===== config.mk =====
export PLATFORM = asap7
export DESIGN_NAME = mc_ctrl_fsm_flat
export DESIGN_NICKNAME = d
export VERILOG_FILES = /design/src/rtl/mc_ctrl_fsm_pkg.sv /design/src/rtl/mc_ctrl_fsm_if.sv /design/src/rtl/mc_ctrl_fsm_decode.sv /design/src/rtl/mc_ctrl_fsm.sv /design/src/flat_wrapper.sv
export SDC_FILE = /design/constraint.sdc
export NUM_CORES = 1
export LEC_CHECK = 0
export BUFFER_PORTS_ARGS = -buffer_cell BUFx4_ASAP7_75t_R
export CAP_MARGIN = 20
export CORE_ASPECT_RATIO = 1.75
export CORE_MARGIN = 2.5
export CORE_UTILIZATION = 40
export CORNER = BC
export CTS_CLUSTER_DIAMETER = 8
export CTS_CLUSTER_SIZE = 14
export DETAILED_ROUTE_END_ITERATION = 16
export PLACE_DENSITY = 0.65
export RECOVER_POWER = 100
export SLEW_MARGIN = 20
export SYNTH_ARGS = -nofsm -noshare
export SYNTH_HDL_FRONTEND = slang
export SYNTH_HIERARCHICAL = 1
export SYNTH_MINIMUM_KEEP_SIZE = 0
export SYNTH_SLANG_ARGS = --single-unit

===== constraint.sdc =====
# times in ps, capacitances in fF
create_clock -name clk -period 390 [get_ports clk]
set_input_delay 19.5 -clock clk [delete_from_list [all_inputs] [get_ports clk]]
set_output_delay 19.5 -clock clk [all_outputs]
set_load 5 [all_outputs]

===== src/rtl/mc_ctrl_fsm_pkg.sv =====
// ---------------------------------------------------------------------------
// ctrl_encode_def
// Shared encodings for the multicycle MIPS control sequencer: control-field
// constants (extender mode, ALU op, ALU B source, PC source), the opcode and
// funct values the controller understands, the sequencer state enumeration,
// the packed control word, and the DECODE dispatch function used by both the
// next-state logic and the illegal-instruction detection.
// ---------------------------------------------------------------------------
package ctrl_encode_def;

   // Immediate extender modes
   localparam logic [1:0] EXTOP_ZERO   = 2'b00;
   localparam logic [1:0] EXTOP_SIGNED = 2'b01;
   localparam logic [1:0] EXTOP_INST   = 2'b10;

   // ALU operation selects
   localparam logic [1:0] ALUOP_ADD    = 2'b00;
   localparam logic [1:0] ALUOP_SUB    = 2'b01;
   localparam logic [1:0] ALUOP_FUNCT  = 2'b10;
   localparam logic [1:0] ALUOP_OR     = 2'b11;

   // ALU B operand sources
   localparam logic [1:0] ALUSRCB_REG   = 2'b00;
   localparam logic [1:0] ALUSRCB_FOUR  = 2'b01;
   localparam logic [1:0] ALUSRCB_IMM   = 2'b10;
   localparam logic [1:0] ALUSRCB_IMMSH = 2'b11;

   // PC update sources
   localparam logic [1:0] PCSRC_ALU    = 2'b00;
   localparam logic [1:0] PCSRC_ALUOUT = 2'b01;
   localparam logic [1:0] PCSRC_JUMP   = 2'b10;

   // Supported opcodes
   localparam logic [5:0] OP_RTYPE = 6'b000000;
   localparam logic [5:0] OP_LW    = 6'b100011;
   localparam logic [5:0] OP_SW    = 6'b101011;
   localparam logic [5:0] OP_ADDIU = 6'b001001;
   localparam logic [5:0] OP_ORI   = 6'b001101;
   localparam logic [5:0] OP_ANDI  = 6'b001100;
   localparam logic [5:0] OP_BEQ   = 6'b000100;
   localparam logic [5:0] OP_J     = 6'b000010;

   // Supported R-type functs
   localparam logic [5:0] FN_ADDU = 6'b100001;
   localparam logic [5:0] FN_SUBU = 6'b100011;
   localparam logic [5:0] FN_AND  = 6'b100100;
   localparam logic [5:0] FN_OR   = 6'b100101;
   localparam logic [5:0] FN_SLT  = 6'b101010;

   typedef enum logic [3:0] {
      ST_FETCH, ST_DECODE, ST_MEM_ADDR, ST_MEM_RD, ST_MEM_WB, ST_MEM_WR,
      ST_R_EXE, ST_R_WB, ST_I_EXE, ST_I_WB, ST_BRANCH, ST_JUMP
   } state_t;

   typedef struct packed {
      logic       memReq;
      logic       memWe;
      logic       iord;
      logic       irWrite;
      logic       mdrWrite;
      logic       pcWrite;
      logic [1:0] pcSrc;
      logic       aluSrcA;
      logic [1:0] aluSrcB;
      logic [1:0] aluOp;
      logic [1:0] extOp;
      logic       regDst;
      logic       memToReg;
      logic       regWrite;
      logic       illegal;
   } ctrl_word_t;

   // Where DECODE dispatches to; ST_FETCH means the instruction is unsupported
   function automatic state_t decodeTarget(input logic [5:0] opcode, input logic [5:0] funct);
      state_t target;
      target = ST_FETCH;
      case (opcode)
         OP_RTYPE: begin
            if (funct == FN_ADDU || funct == FN_SUBU || funct == FN_AND ||
                funct == FN_OR   || funct == FN_SLT)
               target = ST_R_EXE;
         end
         OP_LW, OP_SW:             target = ST_MEM_ADDR;
         OP_ADDIU, OP_ORI, OP_ANDI: target = ST_I_EXE;
         OP_BEQ:                   target = ST_BRANCH;
         OP_J:                     target = ST_JUMP;
         default:                  target = ST_FETCH;
      endcase
      return target;
   endfunction

endpackage


===== src/rtl/mc_ctrl_fsm_if.sv =====
// ---------------------------------------------------------------------------
// mc_ctrl_fsm_if
// Bundle between the control sequencer and the datapath/memory.
//   Datapath -> controller: opcode, funct, zero, mem_ready
//   Controller -> datapath: memory handshake (mem_req, mem_we, iord),
//     register enables (ir_write, mdr_write, pc_write, reg_write), muxing
//     selects (pc_src, alu_src_a, alu_src_b, alu_op, ext_op, reg_dst,
//     mem_to_reg) and the error pulses (illegal, bus_err).
// master = the controller, slave = the datapath side.
// ---------------------------------------------------------------------------
interface mc_ctrl_fsm_if;
   logic [5:0] opcode;
   logic [5:0] funct;
   logic       zero;
   logic       mem_ready;
   logic       mem_req;
   logic       mem_we;
   logic       iord;
   logic       ir_write;
   logic       mdr_write;
   logic       pc_write;
   logic [1:0] pc_src;
   logic       alu_src_a;
   logic [1:0] alu_src_b;
   logic [1:0] alu_op;
   logic [1:0] ext_op;
   logic       reg_dst;
   logic       mem_to_reg;
   logic       reg_write;
   logic       illegal;
   logic       bus_err;

   modport master (
      input  opcode, funct, zero, mem_ready,
      output mem_req, mem_we, iord, ir_write, mdr_write, pc_write, pc_src,
             alu_src_a, alu_src_b, alu_op, ext_op, reg_dst, mem_to_reg,
             reg_write, illegal, bus_err
   );

   modport slave (
      output opcode, funct, zero, mem_ready,
      input  mem_req, mem_we, iord, ir_write, mdr_write, pc_write, pc_src,
             alu_src_a, alu_src_b, alu_op, ext_op, reg_dst, mem_to_reg,
             reg_write, illegal, bus_err
   );
endinterface


===== src/rtl/mc_ctrl_fsm_decode.sv =====
// ---------------------------------------------------------------------------
// mc_ctrl_decode
// Pure combinational decoder from sequencer state (plus opcode/funct and the
// two same-cycle qualifiers zero and mem_ready) to the datapath control word.
//   state_i     current sequencer state
//   en_i        high when out of reset; low forces an all-zero control word
//   opcode_i    IR[31:26]
//   funct_i     IR[5:0]
//   zero_i      ALU zero flag (used in BRANCH)
//   memReady_i  memory completion (qualifies the FETCH/MEM_RD writes)
//   ctrl_o      control word
// ---------------------------------------------------------------------------
module mc_ctrl_decode
   import ctrl_encode_def::*;
(
   input  state_t     state_i,
   input  logic       en_i,
   input  logic [5:0] opcode_i,
   input  logic [5:0] funct_i,
   input  logic       zero_i,
   input  logic       memReady_i,
   output ctrl_word_t ctrl_o
);

   // Everything defaults to 0 (ext_op = ZERO); each state raises only what it
   // needs. The I-type extender mode is shared by I_EXE and I_WB so the
   // immediate stays stable through the writeback cycle.
   always_comb begin
      logic [1:0] iExt;
      ctrl_o = '0;
      iExt   = (opcode_i == OP_ADDIU) ? EXTOP_SIGNED : EXTOP_ZERO;
      if (en_i) begin
         case (state_i)
            ST_FETCH: begin
               ctrl_o.memReq  = 1'b1;
               ctrl_o.aluSrcB = ALUSRCB_FOUR;
               ctrl_o.aluOp   = ALUOP_ADD;
               ctrl_o.irWrite = memReady_i;
               ctrl_o.pcWrite = memReady_i;
               ctrl_o.pcSrc   = PCSRC_ALU;
            end
            ST_DECODE: begin
               ctrl_o.aluSrcB = ALUSRCB_IMMSH;
               ctrl_o.aluOp   = ALUOP_ADD;
               ctrl_o.extOp   = EXTOP_SIGNED;
               ctrl_o.illegal = (decodeTarget(opcode_i, funct_i) == ST_FETCH);
            end
            ST_MEM_ADDR: begin
               ctrl_o.aluSrcA = 1'b1;
               ctrl_o.aluSrcB = ALUSRCB_IMM;
               ctrl_o.extOp   = EXTOP_SIGNED;
               ctrl_o.aluOp   = ALUOP_ADD;
            end
            ST_MEM_RD: begin
               ctrl_o.memReq   = 1'b1;
               ctrl_o.iord     = 1'b1;
               ctrl_o.mdrWrite = memReady_i;
            end
            ST_MEM_WB: begin
               ctrl_o.regWrite = 1'b1;
               ctrl_o.memToReg = 1'b1;
            end
            ST_MEM_WR: begin
               ctrl_o.memReq = 1'b1;
               ctrl_o.memWe  = 1'b1;
               ctrl_o.iord   = 1'b1;
            end
            ST_R_EXE: begin
               ctrl_o.aluSrcA = 1'b1;
               ctrl_o.aluSrcB = ALUSRCB_REG;
               ctrl_o.aluOp   = ALUOP_FUNCT;
            end
            ST_R_WB: begin
               ctrl_o.regWrite = 1'b1;
               ctrl_o.regDst   = 1'b1;
            end
            ST_I_EXE: begin
               ctrl_o.aluSrcA = 1'b1;
               ctrl_o.aluSrcB = ALUSRCB_IMM;
               ctrl_o.extOp   = iExt;
               case (opcode_i)
                  OP_ORI:  ctrl_o.aluOp = ALUOP_OR;
                  OP_ANDI: ctrl_o.aluOp = ALUOP_FUNCT;
                  default: ctrl_o.aluOp = ALUOP_ADD;
               endcase
            end
            ST_I_WB: begin
               ctrl_o.regWrite = 1'b1;
               ctrl_o.extOp    = iExt;
            end
            ST_BRANCH: begin
               ctrl_o.aluSrcA = 1'b1;
               ctrl_o.aluSrcB = ALUSRCB_REG;
               ctrl_o.aluOp   = ALUOP_SUB;
               ctrl_o.pcSrc   = PCSRC_ALUOUT;
               ctrl_o.pcWrite = zero_i;
            end
            ST_JUMP: begin
               ctrl_o.extOp   = EXTOP_INST;
               ctrl_o.pcSrc   = PCSRC_JUMP;
               ctrl_o.pcWrite = 1'b1;
            end
            default: ctrl_o = '0;
         endcase
      end
   end

endmodule


===== src/rtl/mc_ctrl_fsm.sv =====
// ---------------------------------------------------------------------------
// mc_ctrl_fsm
// Multicycle control sequencer for the MIPS datapath. Steps each instruction
// through fetch/decode/execute/memory/writeback, owns the memory
// request/ready handshake and flags a bus error when memory does not answer
// within TIMEOUT cycles.
//   clk     system clock, rising edge
//   rst     synchronous reset, active-low
//   bus_io  controller side of mc_ctrl_fsm_if (see interface header)
// ---------------------------------------------------------------------------
module mc_ctrl_fsm
   import ctrl_encode_def::*;
#(
   parameter int TIMEOUT = 16,
   parameter int CNT_W   = 8
) (
   input  logic            clk,
   input  logic            rst,
   mc_ctrl_fsm_if.master   bus_io
);

   state_t           state_q, state_d;
   logic [CNT_W-1:0] waitCnt_q, waitCnt_d;
   ctrl_word_t       ctrl;
   logic             waiting;
   logic             timeout;

   // Outputs are forced to zero while rst is low so no strobe escapes during
   // the reset cycle, whatever state the register held before it.
   mc_ctrl_decode uDecode (
      .state_i    (state_q),
      .en_i       (rst),
      .opcode_i   (bus_io.opcode),
      .funct_i    (bus_io.funct),
      .zero_i     (bus_io.zero),
      .memReady_i (bus_io.mem_ready),
      .ctrl_o     (ctrl)
   );

   assign waiting = ctrl.memReq & ~bus_io.mem_ready;
   assign timeout = waiting & (waitCnt_q == CNT_W'(TIMEOUT - 1));

   // Next-state: memory states hold until ready, or abandon to FETCH on timeout
   always_comb begin
      state_d = state_q;
      case (state_q)
         ST_FETCH: begin
            if (bus_io.mem_ready) state_d = ST_DECODE;
            else if (timeout)     state_d = ST_FETCH;
         end
         ST_DECODE:   state_d = decodeTarget(bus_io.opcode, bus_io.funct);
         ST_MEM_ADDR: state_d = (bus_io.opcode == OP_SW) ? ST_MEM_WR : ST_MEM_RD;
         ST_MEM_RD: begin
            if (bus_io.mem_ready) state_d = ST_MEM_WB;
            else if (timeout)     state_d = ST_FETCH;
         end
         ST_MEM_WR: begin
            if (bus_io.mem_ready || timeout) state_d = ST_FETCH;
         end
         ST_R_EXE: state_d = ST_R_WB;
         ST_I_EXE: state_d = ST_I_WB;
         default:  state_d = ST_FETCH;
      endcase
   end

   // Wait counter restarts on any state change and after a timeout (a FETCH
   // timeout stays in FETCH, so it would not otherwise be cleared).
   always_comb begin
      waitCnt_d = waitCnt_q;
      if (state_d != state_q || timeout)
         waitCnt_d = '0;
      else if (waiting)
         waitCnt_d = waitCnt_q + CNT_W'(1);
   end

   // State register and wait counter, synchronous active-low reset
   always_ff @(posedge clk) begin
      if (!rst) begin
         state_q   <= ST_FETCH;
         waitCnt_q <= '0;
      end else begin
         state_q   <= state_d;
         waitCnt_q <= waitCnt_d;
      end
   end

   assign bus_io.mem_req    = ctrl.memReq;
   assign bus_io.mem_we     = ctrl.memWe;
   assign bus_io.iord       = ctrl.iord;
   assign bus_io.ir_write   = ctrl.irWrite;
   assign bus_io.mdr_write  = ctrl.mdrWrite;
   assign bus_io.pc_write   = ctrl.pcWrite;
   assign bus_io.pc_src     = ctrl.pcSrc;
   assign bus_io.alu_src_a  = ctrl.aluSrcA;
   assign bus_io.alu_src_b  = ctrl.aluSrcB;
   assign bus_io.alu_op     = ctrl.aluOp;
   assign bus_io.ext_op     = ctrl.extOp;
   assign bus_io.reg_dst    = ctrl.regDst;
   assign bus_io.mem_to_reg = ctrl.memToReg;
   assign bus_io.reg_write  = ctrl.regWrite;
   assign bus_io.illegal    = ctrl.illegal;
   assign bus_io.bus_err    = timeout;

endmodule


===== src/flat_wrapper.sv =====
// flat-port wrapper written by rule: the top's interface ports become plain ports
module mc_ctrl_fsm_flat import ctrl_encode_def::*;
#(
   parameter int TIMEOUT = 16,
   parameter int CNT_W   = 8
)
  (clk, rst, bus_io_opcode, bus_io_funct, bus_io_zero, bus_io_mem_ready, bus_io_mem_req, bus_io_mem_we, bus_io_iord, bus_io_ir_write, bus_io_mdr_write, bus_io_pc_write, bus_io_pc_src, bus_io_alu_src_a, bus_io_alu_src_b, bus_io_alu_op, bus_io_ext_op, bus_io_reg_dst, bus_io_mem_to_reg, bus_io_reg_write, bus_io_illegal, bus_io_bus_err);
  mc_ctrl_fsm_if bus_io_i ();
  input  logic clk;
  input  logic rst;
  input wire logic [$bits(bus_io_i.opcode)-1:0] bus_io_opcode;
  input wire logic [$bits(bus_io_i.funct)-1:0] bus_io_funct;
  input wire logic [$bits(bus_io_i.zero)-1:0] bus_io_zero;
  input wire logic [$bits(bus_io_i.mem_ready)-1:0] bus_io_mem_ready;
  output wire logic [$bits(bus_io_i.mem_req)-1:0] bus_io_mem_req;
  output wire logic [$bits(bus_io_i.mem_we)-1:0] bus_io_mem_we;
  output wire logic [$bits(bus_io_i.iord)-1:0] bus_io_iord;
  output wire logic [$bits(bus_io_i.ir_write)-1:0] bus_io_ir_write;
  output wire logic [$bits(bus_io_i.mdr_write)-1:0] bus_io_mdr_write;
  output wire logic [$bits(bus_io_i.pc_write)-1:0] bus_io_pc_write;
  output wire logic [$bits(bus_io_i.pc_src)-1:0] bus_io_pc_src;
  output wire logic [$bits(bus_io_i.alu_src_a)-1:0] bus_io_alu_src_a;
  output wire logic [$bits(bus_io_i.alu_src_b)-1:0] bus_io_alu_src_b;
  output wire logic [$bits(bus_io_i.alu_op)-1:0] bus_io_alu_op;
  output wire logic [$bits(bus_io_i.ext_op)-1:0] bus_io_ext_op;
  output wire logic [$bits(bus_io_i.reg_dst)-1:0] bus_io_reg_dst;
  output wire logic [$bits(bus_io_i.mem_to_reg)-1:0] bus_io_mem_to_reg;
  output wire logic [$bits(bus_io_i.reg_write)-1:0] bus_io_reg_write;
  output wire logic [$bits(bus_io_i.illegal)-1:0] bus_io_illegal;
  output wire logic [$bits(bus_io_i.bus_err)-1:0] bus_io_bus_err;
  assign bus_io_i.opcode = bus_io_opcode;
  assign bus_io_i.funct = bus_io_funct;
  assign bus_io_i.zero = bus_io_zero;
  assign bus_io_i.mem_ready = bus_io_mem_ready;
  assign bus_io_mem_req = bus_io_i.mem_req;
  assign bus_io_mem_we = bus_io_i.mem_we;
  assign bus_io_iord = bus_io_i.iord;
  assign bus_io_ir_write = bus_io_i.ir_write;
  assign bus_io_mdr_write = bus_io_i.mdr_write;
  assign bus_io_pc_write = bus_io_i.pc_write;
  assign bus_io_pc_src = bus_io_i.pc_src;
  assign bus_io_alu_src_a = bus_io_i.alu_src_a;
  assign bus_io_alu_src_b = bus_io_i.alu_src_b;
  assign bus_io_alu_op = bus_io_i.alu_op;
  assign bus_io_ext_op = bus_io_i.ext_op;
  assign bus_io_reg_dst = bus_io_i.reg_dst;
  assign bus_io_mem_to_reg = bus_io_i.mem_to_reg;
  assign bus_io_reg_write = bus_io_i.reg_write;
  assign bus_io_illegal = bus_io_i.illegal;
  assign bus_io_bus_err = bus_io_i.bus_err;
  mc_ctrl_fsm #(.TIMEOUT(TIMEOUT), .CNT_W(CNT_W)) u_core (.clk(clk), .rst(rst), .bus_io(bus_io_i));
endmodule

[Yosys cells after proc, flatten, opt, wreduce, memory -nomap -nowiden]
Index checks and enable logic that the tools add are counted.
Cells by class
  add/sub/neg operators: 1
  equality and inequality tests: 25
  multiplexer cells: 26
  bitwise gates (word level): 4
  reduce and logical (&&, ||, !) cells: 18
Operator list (count)
  6-bit equality test, second input constant: 7
  4-bit case mux with 7 select lines: 1
  4-bit two-way mux: 6
  4-bit case mux with 6 select lines: 1
  4-bit case mux with 5 select lines: 1
  19-bit two-way mux: 1
  6-bit by 4-bit equality test with 1-bit output, second input constant: 3
  4-bit by 3-bit equality test with 1-bit output, second input constant: 4
  4-bit equality test, second input constant: 4
  1-bit two-way mux: 11
  2-bit OR reduction: 5
  3-bit case mux with 3 select lines: 1
  3-bit OR reduction: 3
  8-bit by 1-bit adder with 8-bit output, second input constant: 1
  4-bit by 2-bit equality test with 1-bit output, second input constant: 2
  8-bit by 4-bit equality test with 1-bit output, second input constant: 1
  4-bit zero test: 2
  6-bit by 2-bit equality test with 1-bit output, second input constant: 1
  6-bit by 3-bit equality test with 1-bit output, second input constant: 1
  6-bit zero test: 1
  1-bit logical OR: 6
  3-bit two-way mux: 2
  2-bit case mux with 3 select lines: 1
  4-bit by 1-bit equality test with 1-bit output, second input constant: 1
  other kinds (5): 7
Storage, ports and cells
  flip-flop bits (word level): 12
  input bits: 16
  output and inout port bits: 20
  word-level logic and storage cells: 76

[Depth between registers and ports, before layout]
Gate-level depths: netlist (run 1).
  depth after elaboration: 20
  gate-level depth with buffers: 14
  gate-level depth less buffers: 12

[By module]
The synthesis (run 1) kept the hierarchy.
Modules (own cells, without submodules)
  mc_ctrl_fsm: times used 1, cells each 136, area an instance 15.951 um^2, sequential area each 3.499 um^2
  mc_ctrl_decode: times used 1, cells each 63, area an instance 6.065 um^2, sequential area each 0.000 um^2

[Least setup slack after synthesis (run 1)]
OpenSTA, ideal clock, no wires.
  path type: register to register
  start: reg u_core.state_q[3]
  end: reg u_core.waitCnt_q[7]
  arrival time: 312.5 ps
  required time: 374.6 ps
  path slack: 62.1 ps
  cell stages (with the launch flop): 14
  buffers on the path: 1
  cell sequence: DFFHQNx1 BUFx6f INVx3 INVx4 AND3x2 AND3x4 AO21x2 AO21x2 INVx1 OR4x2 OR4x1 XOR2x2 AND3x1 AND4x2
On the way
  longest elaborated chain between the ends: 12
RTL lines
  start, declared: line mc_ctrl_fsm.sv:22  | state_t state_q, state_d;
  start signal, assigned: line mc_ctrl_fsm.sv:82  | state_q <= state_d;
  4-bit by 2-bit equality test with 1-bit output, or another cell as far along: line mc_ctrl_fsm_decode.sv:33  | case (state_i)
  3-bit OR reduction (no source line) *
  1-bit two-way mux *: line mc_ctrl_fsm_decode.sv:33
  19-bit two-way mux *: line mc_ctrl_fsm_decode.sv:32  | if (en_i) begin
  net bus_io_mem_req: line flat_wrapper.sv:15  | output wire logic [$bits(bus_io_i.mem_req)-1:0] bus_io_mem_req;
  1-bit bitwise AND *: line mc_ctrl_fsm.sv:40  | assign waiting = ctrl.memReq & ~bus_io.mem_ready;
  1-bit bitwise AND: line mc_ctrl_fsm.sv:41  | assign timeout = waiting & (waitCnt_q == CNT_W'(TIMEOUT - 1));
  4-bit two-way mux or 1-bit logical OR (tied branches): line mc_ctrl_fsm.sv:49, mc_ctrl_fsm.sv:55, mc_ctrl_fsm.sv:58
  4-bit two-way mux, on equally long branches: line mc_ctrl_fsm.sv:54, mc_ctrl_fsm.sv:48, mc_ctrl_fsm.sv:58
  4-bit case mux with 7 select lines: line mc_ctrl_fsm.sv:46  | case (state_q)
  4-bit inequality test: line mc_ctrl_fsm.sv:70  | if (state_d != state_q || timeout)
  1-bit logical OR: line mc_ctrl_fsm.sv:70
  2-bit OR reduction (no source line)
  end signal, assigned: line mc_ctrl_fsm.sv:83  | waitCnt_q <= waitCnt_d;
  end, declared: line mc_ctrl_fsm.sv:23  | logic [CNT_W-1:0] waitCnt_q, waitCnt_d;
Mark *: on every way through the listed nets, which the timed path passes. The rest lies on a longest branch.
A chain may end at the register's enable or synchronous reset.

[Final worst setup path (run 1)]
  start: reg u_core.state_q[0]
  end: reg u_core.waitCnt_q[5]
On the way
  longest elaborated chain between the ends: 12
RTL lines (line)
  4-bit by 2-bit equality test with 1-bit output, or another cell as far along: mc_ctrl_fsm_decode.sv:33, mc_ctrl_fsm.sv:46
  3-bit OR reduction (no source line)
  1-bit two-way mux: mc_ctrl_fsm_decode.sv:33
  19-bit two-way mux: mc_ctrl_fsm_decode.sv:32
  1-bit bitwise AND: mc_ctrl_fsm.sv:40
  1-bit bitwise AND: mc_ctrl_fsm.sv:41
  4-bit two-way mux or 1-bit logical OR (tied branches): mc_ctrl_fsm.sv:49, mc_ctrl_fsm.sv:55, mc_ctrl_fsm.sv:58
  4-bit two-way mux, on equally long branches: mc_ctrl_fsm.sv:54, mc_ctrl_fsm.sv:48, mc_ctrl_fsm.sv:58
  4-bit case mux with 7 select lines: mc_ctrl_fsm.sv:46
  4-bit inequality test: mc_ctrl_fsm.sv:70
  1-bit logical OR: mc_ctrl_fsm.sv:70
  2-bit OR reduction (no source line)
Parallel ways exist; a longest one is shown, timed or not.

==> metrics.txt, run 1 <==
Core ar. 52.6 µm²; Setup Buffers After CTS 0; first-pass GRT wire length 870 µm; H-tree Lvls 1; Mapped Area 22.0 µm²; clock transition at the registers of the reported paths 18 ps; relative max-transition margin 74.4%; Synth area leaders DFFHQNx1 16%, AND3x1 6.0%, BUFx6f 5.3%, AND4x2 5.3%, OR3x1 5.2%; Slew Viols, Final 0; CTS max path bufs 2; share of post-route cells with drive strength above 1 41.9%; Final setup viols 0; CP Data Arrival Time 352 ps; maxcap violations 0; hold_ws 14.2 ps; Detail Route Antenna Nets 0; routed len/inst 1.84 µm; peak supply drop 0.00245 V; clock latency on the worst-skew pair 31 ps; critical path endpoint category flop; FF-to-FF setup slack 62 ps; sequential cell area fraction in the yosys report 15.9%; Crit path required time 414 ps; ys async rst share 0%; # diodes 0; top cell type's share of synthesized area 15.9%; Setup crit start kind flop; post-synth top area cell DFFHQNx1; drt first-iter violations 73; gp weighted congestion 0.531; Worst Hold Path Cells 2; FP Rows 35; final hold viol count 0; Leak 0.0175 µW; Netlist cell types 40; Worst Max-Slew Pin Slew 81.8 ps; Post-Synthesis Cells 199; cts repair resizes 0; ys flop type DFFHQNx1; CTS Buf Count 3; final wirelength 545 µm; Via density 6.38; I/O pin cnt 36; fin crit share 84.1%; Layout area overhead 19.8%; CTS Sinks 12; clock root cell BUFx2; CTS tree done; worst hold path type primary input to flop; fmax 3050 MHz; vias in the first global route 1815; R2R cell count 10; Clock Skews 1.92 ps; GRT overflow 0; #FFs+latches synth 12; Inst Count DP 293; All-Layer GR Usage 4.21%; pin count of the biggest net entering global routing 15; Post-Synthesis Net Count 215; total negative slack 0 ps; DRC 0; total die area 157 µm²; pwr dens 4650 nW/µm²; yosys warns 34; Die Ht 14.8 µm; Hold Buf Count CTS 0; nets@finish 244; drt pass-1 iters 4; Starting Density 41.9%; RSZ-0062 raised after global routing no; status finished clean; Final min period 328 ps; top post-synthesis cells by count 21 x INVx1, 15 x AND3x1, 13 x OR3x1; top-count cell post-synth INVx1; Avg Cell Area, Syn 0.111 µm²; number of port buffers 35; Die W 10.6 µm; Non-Filler Instances 297; via count 1895; critical path type flop to flop; CP max FO 12; dpl hpwl 455 µm
worst max-delay path: stages (launching register included):
cell and delay, ps:
DFFHQNx1 62, INVx1 43, AND2x2 33, AO21x2 19, AO21x2 20, INVx1 14
OR4x2 21, OR3x1 16, AO221x1 35, AND4x1 28, AND4x2 25
area by class of cell:
class,count,area [µm²]
Clock buffer,4,0.335
Fill cell,304,26.2
Inverter,28,1.41
Multi-Input combinational cell,148,15.5
Sequential cell,12,3.50
Tap cell,70,2.04
Timing Repair Buffer,35,3.57
cell families after synthesis:
family / count (synthesis) / synth area share, %
AOI/OAI and AO/OA: 38 / 19.5
xor gates and xnor gates: 7 / 5.17
buffers and inverters: 39 / 13.2
DFF: 12 / 15.9
and+or+nand+nor: 103 / 46.2
power breakdown:
part | internal (µW) | switching [µW] | leakage, µW
registers | 46.9 | 1.30 | 0.00198
logic | 18.7 | 21.8 | 0.0153
clock network | 16.5 | 17.5 | 0.000217
total | 82.1 | 40.6 | 0.0175
metal layers:
metal | routed length, µm | up-vias | GRT usage, %
M1 | - | 779 | -
M2 | 156 | 994 | 6.59
M3 | 299 | 98 | 9.80
M4 | 66 | 24 | 2.59
M5 | 23 | 0 | 1.29
M6 | 0 | 0 | 0
M7 | 0 | - | 0
worst paths after layout:
kind | startpoint | end
setup / recovery | u_core/state_q[0]$_SDFF_PN0_ | u_core/waitCnt_q[5]$_SDFFE_PP0P_
hold / removal | rst | u_core/state_q[2]$_SDFF_PN0_
setup reg to reg | u_core/state_q[0]$_SDFF_PN0_ | u_core/waitCnt_q[5]$_SDFFE_PP0P_
hold reg to reg | u_core/state_q[1]$_SDFF_PN0_ | u_core/state_q[3]$_SDFF_PN0_
registers in the layout, summed over array words and instances (netlist names):
name and cells:
u_core/state_q 4, u_core/waitCnt_q 8
cell usage in the layout (no fill, tap or decap):
master    synthesis  routed
OR4x2             1       1
AO33x2            2       2
OR3x1            13      13
INVx4             2       2
OR5x1             5       5
OA211x2           4       4
OAI21x1           8       8
DFFHQNx1         12      12
BUFx2             1       3
BUFx4f            1       1
AO21x1            7       7
INVx6             1       1
AND3x1           15      16
NAND2x1           8       8
AND2x2           12      13
AO21x2            3       3
BUFx4             0      35
OR4x1             6       6
AO32x1            3       3
OR3x2             1       1
INVx3             2       1
AO221x1           3       3
AOI21x1           3       3
NOR3x1            1       1
AND3x4            1       1
NOR2x1           11      11
XNOR2x1           1       1
AND4x2           10       9
OR2x2             3       3
OA21x2            4       4
INVx1            21      24
AND3x2            3       2
OA33x2            1       1
AND5x1            2       2
XOR2x2            4       4
AND4x1            8       9
XNOR2x2           2       2
AND2x4            3       2
per-stage QoR:
stage / worst slack, ps / utilization [%] / total power [µW] / cell area (µm²)
after floorplan: 62.1 / - / 78.6 / 22.0
after global placement: 66.8 / 49.8 / 90.7 / 26.2
after detailed placement: 64.0 / 49.8 / 90.9 / 26.2
after CTS: 67.2 / 50.5 / 123 / 26.5
after global routing: 54.0 / 50.2 / 127 / 26.4
final: 61.9 / 50.2 / 123 / 26.4
Note: power is estimated with default switching activity, not from simulation.
==> run 2: changes to the inputs <==
--- a/config.mk
+++ b/config.mk
@@ -5,6 +5,7 @@
 export SDC_FILE = /design/constraint.sdc
 export NUM_CORES = 1
 export LEC_CHECK = 0
+export ABC_AREA = 1
 export BUFFER_PORTS_ARGS = -buffer_cell BUFx4_ASAP7_75t_R
 export CAP_MARGIN = 20
 export CORE_ASPECT_RATIO = 1.75
@@ -14,7 +15,7 @@
 export CTS_CLUSTER_DIAMETER = 8
 export CTS_CLUSTER_SIZE = 14
 export DETAILED_ROUTE_END_ITERATION = 16
-export PLACE_DENSITY = 0.65
+export PLACE_DENSITY = 0.64
 export RECOVER_POWER = 100
 export SLEW_MARGIN = 20
 export SYNTH_ARGS = -nofsm -noshare
==> constraint.sdc (replaced) <==
# times in ps, capacitances in fF
create_clock -name clk -period 330 [get_ports clk]
set_input_delay 16.5 -clock clk [delete_from_list [all_inputs] [get_ports clk]]
set_output_delay 16.5 -clock clk [all_outputs]
set_load 5 [all_outputs]
==> run 2 against run 1 <==
Against the previous run: register-to-register slack got worse by 45 ps; wire length down 3.7%; maximum frequency rose by 4.8%; sequential share of layout area down 2.2 points; critical path type unchanged; cell count increased by 18%; synthesized area is 19% higher; critical path depth is 5 higher; die area is 11% higher; sequential power is 18% higher; clock skew decreased by 0.36 ps; flip-flop and latch count is the same; global-route usage fell by 0.43 points.
==> metrics.txt, run 2 <==
status finished clean; Avg Cell Area, Syn 0.110 µm² (-0.64%); ys async rst share 0% (unchanged); dpl hpwl 486 µm (+6.8%); All-Layer GR Usage 3.78% (-0.43 points); DRC 0 (unchanged); CP max stage cell DFFHQNx1; critical path type flop to flop; Netlist cell types 29 (-28%); dpl cell area 31.6 µm² (+21%); Synth area leaders DFFHQNx1 13%, NAND2x1 13%, NOR2x1 11%, NOR3x1 8.5%, OAI21x1 8.4%; CTS Sinks 12 (unchanged); worst-path cell chain INVx2, INVx1, AND3x4, NAND2x1, NAND2x2, OR2x6, NAND2x2, NOR3x1, AOI21x1, NAND2x1, NAND2x1, NOR2x1, NOR2x1, OAI21x1, NOR3x1; hold_ws 11.8 ps (-2.36 ps); Crit path required time 348 ps (-66 ps); pin count of the biggest net entering global routing 11 (-4); cell mode on critical path NAND2x1; CTS Buf Count 3 (unchanged); CTS max path bufs 2 (unchanged); Worst Hold Path Cells 2 (unchanged); final hold viol count 0 (unchanged); Post-Synthesis Net Count 255 (+19%); CP Data Arrival Time 331 ps (-21 ps); post-synth top area cell DFFHQNx1; Post-Synthesis Cells 239 (+20%); worst hold path type primary input to flop; routed len/inst 1.50 µm (-18%); CP max FO 8 (-4); relative max-transition margin 74.1% (-0.38 points); Clock Skews 1.55 ps (-0.361 ps); Top Registers u_core/waitCnt_q x8, u_core/state_q x4; fmax 3190 MHz (+4.8%); # diodes 0 (unchanged); vias in the first global route 1974 (+8.8%); Layout fillers 357 (+17%); FF-to-FF setup slack 17 ps (-45 ps); top post-synthesis cells by count 39 x NAND2x1, 34 x NOR2x1, 30 x INVx1; Slew Viols, Final 0 (unchanged); first-pass GRT wire length 869 µm (-0.11%); top-count cell post-synth NAND2x1; design area 31.6 µm² (+20%); ys flop type DFFHQNx1; RSZ-0062 raised after global routing no; share of post-route cells with drive strength above 1 30.3% (-12 points); number of port buffers 35 (unchanged); I/O pin cnt 36 (unchanged); sequential cell area fraction in the yosys report 13.3% (-2.6 points); Hold Buf Count CTS 0 (unchanged); most common cell after layout, fill and taps aside NAND2x1; Setup Buffers After CTS 0 (unchanged); peak supply drop 0.00111 V (-54%); clock latency on the worst-skew pair 30 ps (about the same); yosys warns 34 (unchanged); clock transition at the registers of the reported paths 16 ps (-2 ps); gp weighted congestion 0.529 (-0.40%); CTS tree done; CP peak stage delay 51 ps (-10 ps); Largest Register u_core/waitCnt_q; Final min period 313 ps (-14.9 ps); cts repair resizes 0 (unchanged); most frequent cells in the layout 41 x NAND2x1, 35 x BUFx4, 35 x NOR2x1; critical path endpoint category flop; maxcap violations 0 (unchanged); drt first-iter violations 14 (-81%); clock root cell BUFx2; Layout area overhead 20.3%; final wirelength 525 µm (-3.7%); Starting Density 42.3% (+0.45 points); nets@finish 292 (+20%); number of flip-flops in the largest register 8 (unchanged); total negative slack 0 ps (unchanged); Final setup viols 0 (unchanged); Leak 0.0198 µW (+13%); Setup crit start kind flop; Die Ht 15.7 µm (+6.1%); pwr dens 4720 nW/µm² (+1.6%); H-tree Lvls 1 (unchanged); FP Rows 38 (+8.6%); Via density 5.37 (-16%); Die W 11.1 µm (+4.9%); top cell type's share of synthesized area 13.3% (-2.6 points); drt pass-1 iters 2 (-2); Mapped Area 26.3 µm² (+19%); #FFs+latches synth 12 (unchanged); Detail Route Antenna Nets 0 (unchanged); Worst Max-Slew Pin Slew 83.0 ps (+1.21 ps); total die area 175 µm² (+11%); R2R cell count 15 (+5); Core ar. 62.1 µm² (+18%); via count 1878 (-0.90%); fin crit share 94.9% (+11 points); GRT overflow 0 (unchanged)
run 2: critical path: cells and delay by family, from the launching register on:
| kind | cells | cell delay [ps] |
|---|---|---|
| flops | 1 | 51 |
| buf+inv | 2 | 34 |
| simple gates | 11 | 158 |
| compound gates | 2 | 51 |
run 2: final timing paths:
| path | end | from |
|---|---|---|
| worst min-delay path | u_core/state_q[0]$_SDFF_PN0_ | rst |
| worst max register to register | u_core/waitCnt_q[0]$_SDFFE_PP0P_ | u_core/state_q[3]$_SDFF_PN0_ |
| worst max-delay path | u_core/waitCnt_q[0]$_SDFFE_PP0P_ | u_core/state_q[3]$_SDFF_PN0_ |
| worst min register to register | u_core/waitCnt_q[3]$_SDFFE_PP0P_ | u_core/waitCnt_q[2]$_SDFFE_PP0P_ |
run 2: stage by stage:
| step | instances | total power (µW) | utilization [%] | worst slack (ps) |
|---|---|---|---|---|
| final | 350 | 149 | 50.9 | 16.9 |
| after global routing | 350 | 155 | 50.9 | 3.44 |
| after CTS | 350 | 151 | 51.2 | 18.7 |
| after detailed placement | 347 | 122 | 50.9 | 22.3 |
| after global placement | 347 | 122 | 50.9 | 24.2 |
| after floorplan | 239 | 105 | - | 34.2 |
run 2: logic make-up after synthesis:
logic type / count (synthesis) / synth area share, %
AOI/OAI and AO/OA: 39 / 17.6
and+or+nand+nor: 135 / 54.9
xor gates and xnor gates: 6 / 3.66
buffers and inverters: 47 / 10.5
DFF: 12 / 13.3
run 2: metal layers:
| layer | wire length [µm] | up-vias | GRT usage, % |
|---|---|---|---|
| M7 | 0 | - | 0 |
| M6 | 0 | 0 | 0 |
| M5 | 21 | 0 | 1.20 |
| M4 | 34 | 26 | 1.47 |
| M3 | 315 | 59 | 9.87 |
| M2 | 153 | 968 | 5.38 |
| M1 | - | 825 | - |
run 2: area by class of cell:
cell class | instances | area [µm²] | share of cell area, %
Clock buffer | 3 | 0.219 | 0.692
Inverter | 41 | 2.00 | 6.32
Timing Repair Buffer | 38 | 3.83 | 12.1
Sequential cell | 12 | 3.50 | 11.1
Tap cell | 76 | 2.22 | 7.01
Multi-Input combinational cell | 180 | 19.8 | 62.8
run 2: power breakdown:
group | internal [µW] | switching, µW | total [µW] | leakage (µW)
clock | 12.3 | 17.9 | 30.3 | 0.000130
sequential | 55.7 | 1.15 | 56.8 | 0.00198
combinational | 23.8 | 38.4 | 62.2 | 0.0176
total | 91.8 | 57.5 | 149 | 0.0198
==> run 3: changes to the inputs <==
--- a/config.mk
+++ b/config.mk
@@ -10,12 +10,12 @@
 export CAP_MARGIN = 20
 export CORE_ASPECT_RATIO = 1.75
 export CORE_MARGIN = 2.5
-export CORE_UTILIZATION = 40
+export CORE_UTILIZATION = 50
 export CORNER = BC
 export CTS_CLUSTER_DIAMETER = 8
 export CTS_CLUSTER_SIZE = 14
 export DETAILED_ROUTE_END_ITERATION = 16
-export PLACE_DENSITY = 0.64
+export PLACE_DENSITY = 0.76
 export RECOVER_POWER = 100
 export SLEW_MARGIN = 20
 export SYNTH_ARGS = -nofsm -noshare
==> constraint.sdc (replaced) <==
# times in ps, capacitances in fF
create_clock -name clk -period 330 [get_ports clk]
set_input_delay 16.5 -clock clk [delete_from_list [all_inputs] [get_ports clk]]
set_output_delay 16.5 -clock clk [all_outputs]
set_load 10 [all_outputs]
==> run 3 against run 2 <==
Against the previous run: register-to-register slack better by 3 ps; first-iteration DRC count up 57%; utilization up 12 points; cell count down 2.0%; sequential power about the same.
==> metrics.txt, run 3 (synthesis gave the netlist of run 2 again) <==
clock transition at the registers of the reported paths 18 ps (+2 ps); Detail Route Antenna Nets 0 (unchanged); CTS tree done; # diodes 0 (unchanged); total die area 153 µm² (-13%); most frequent cells in the layout 40 x NAND2x1, 35 x NOR2x1, 31 x INVx1; Crit path required time 348 ps (about the same); final hold viol count 0 (unchanged); Final setup viols 0 (unchanged); M3 wire length 327 µm (+3.8%); CTS max path bufs 2 (unchanged); GRT overflow 0 (unchanged); Die W 10.5 µm (-5.8%); first-pass GRT wire length 882 µm (+1.5%); Starting Density 53.0% (+11 points); All-Layer GR Usage 4.35% (+0.56 points); Worst Max-Slew Pin Slew 81.2 ps (-1.82 ps); nets@finish 292 (unchanged); drt pass-1 iters 4 (+2); CP max FO 9 (+1); H-tree Lvls 1 (unchanged); R2R Path Start u_core/state_q[0]$_SDFF_PN0_; WL M2 151 µm (-1.3%); dpl hpwl 493 µm (+1.4%); Slew Viols, Final 0 (unchanged); Via density 5.52 (+3.0%); share of post-route cells with drive strength above 1 30.5% (+0.25 points); relative max-transition margin 74.6% (+0.57 points); WHS Endpoint u_core/state_q[0]$_SDFF_PN0_; Final Total Pwr 161 µW (+7.7%); Clock Skews 2.17 ps (+0.618 ps); worst reg2reg path endpoint u_core/waitCnt_q[2]$_SDFFE_PP0P_; most common cell after layout, fill and taps aside NAND2x1; peak supply drop 0.00317 V (+180%); Setup Buffers After CTS 0 (unchanged); drt first-iter violations 22 (+8); Final min period 310 ps (-2.77 ps); hold_ws 9.57 ps (-2.26 ps); routed wl M4 32 µm (-5.9%); FP Rows 34 (-11%); Largest Register u_core/waitCnt_q; R2R cell count 15 (unchanged); critical path endpoint category flop; CTS Sinks 12 (unchanged); Worst Hold Path Cells 2 (unchanged); Top Registers u_core/waitCnt_q x8, u_core/state_q x4; Die Ht 14.6 µm (-7.2%); FF-to-FF setup slack 20 ps (+3 ps); DRC 0 (unchanged); Leak 0.0194 µW (-1.7%); fin crit share 94.0% (-0.84 points); final core utilization 62.9% (+12 points); routed len/inst 1.53 µm (+2.0%); CTS Buf Count 3 (unchanged); fmax 3220 MHz (+0.89%); RSZ-0062 raised after global routing no; final wirelength 525 µm (unchanged); Layout area overhead 18.6%; pin count of the biggest net entering global routing 11 (unchanged); Core ar. 49.6 µm² (-20%); cts repair resizes 0 (unchanged); maxcap violations 0 (unchanged); critical path type flop to flop; number of flip-flops in the largest register 8 (unchanged); I/O pin cnt 36 (unchanged); vias in the first global route 1945 (-1.5%); status finished clean; clock latency on the worst-skew pair 30 ps (about the same); clock root cell BUFx2; pwr dens 5160 nW/µm² (+9.3%); hold path start rst; number of port buffers 35 (unchanged); CP Data Arrival Time 328 ps (-3 ps); Setup crit start kind flop; via count 1895 (+0.91%); gp weighted congestion 0.538 (+1.5%); Hold Buf Count CTS 0 (unchanged); worst hold path type primary input to flop; total negative slack 0 ps (unchanged)
[run 3: changes by cell type in the layout (fill, tap and decap cells not counted), sizes merged]
cell	delta
BUF	+1
[run 3: cell type report]
| type | instances | area [µm²] |
|---|---|---|
| well taps | 68 | 1.98 |
| multi-input cells | 180 | 19.9 |
| repair buffers | 38 | 3.46 |
| clock buffers | 4 | 0.335 |
| fillers | 313 | 18.4 |
| flip-flops and latches | 12 | 3.50 |
| inverters | 41 | 2.00 |
[run 3: report_power, final]
part | switching (µW) | internal [µW]
clock | 19.0 | 19.5
sequential | 1.13 | 55.6
combinational | 42.5 | 23.2
total | 62.5 | 98.3
[run 3: critical path: stages (launching register included)]
cell	delay [ps]
DFFHQNx1	51
INVx6	13
INVx2	14
NOR2x1	23
NAND2x2	20
NAND2x2	8
OR2x6	20
NAND2x2	14
NOR3x1	15
AOI21x1	20
NAND2x1	10
NAND2x1	14
NOR2x1	14
NOR2x1	11
OAI21x1	31
NOR3x1	13
[run 3: how the worst max path moves through the flow]
stage	start	to	slack [ps]
6_report	u_core/state_q[0]$_SDFF_PN0_	u_core/waitCnt_q[2]$_SDFFE_PP0P_	20
4_1_cts	u_core/state_q[3]$_SDFF_PN0_	u_core/waitCnt_q[3]$_SDFFE_PP0P_	23
3_3_place_gp	u_core/state_q[3]$_SDFF_PN0_	u_core/waitCnt_q[3]$_SDFFE_PP0P_	29
2_1_floorplan	u_core/state_q[1]$_SDFF_PN0_	u_core/waitCnt_q[0]$_SDFFE_PP0P_	25
5_1_grt	u_core/state_q[0]$_SDFF_PN0_	u_core/waitCnt_q[3]$_SDFFE_PP0P_	5
3_5_place_dp	u_core/state_q[3]$_SDFF_PN0_	u_core/waitCnt_q[3]$_SDFFE_PP0P_	27
[run 3: layer usage]
metal  vias to the layer above  share of wire, %  global-route usage [%]
M7                           -                 0                       0
M6                           0                 0                       0
M5                           0               2.7                   0.810
M4                          21               6.1                    1.80
M3                          58                62                    11.5
M2                         990                29                    6.36
M1                         826                 -                       -
[run 3: through the flow]
stage / instances / cell area [µm²] / setup slack, ps
2_1_floorplan: 239 / 26.3 / 25.5
3_3_place_gp: 339 / 31.3 / 28.6
3_5_place_dp: 339 / 31.3 / 26.8
4_1_cts: 343 / 31.7 / 23.0
5_1_grt: 343 / 31.2 / 5.11
6_report: 343 / 31.2 / 19.7
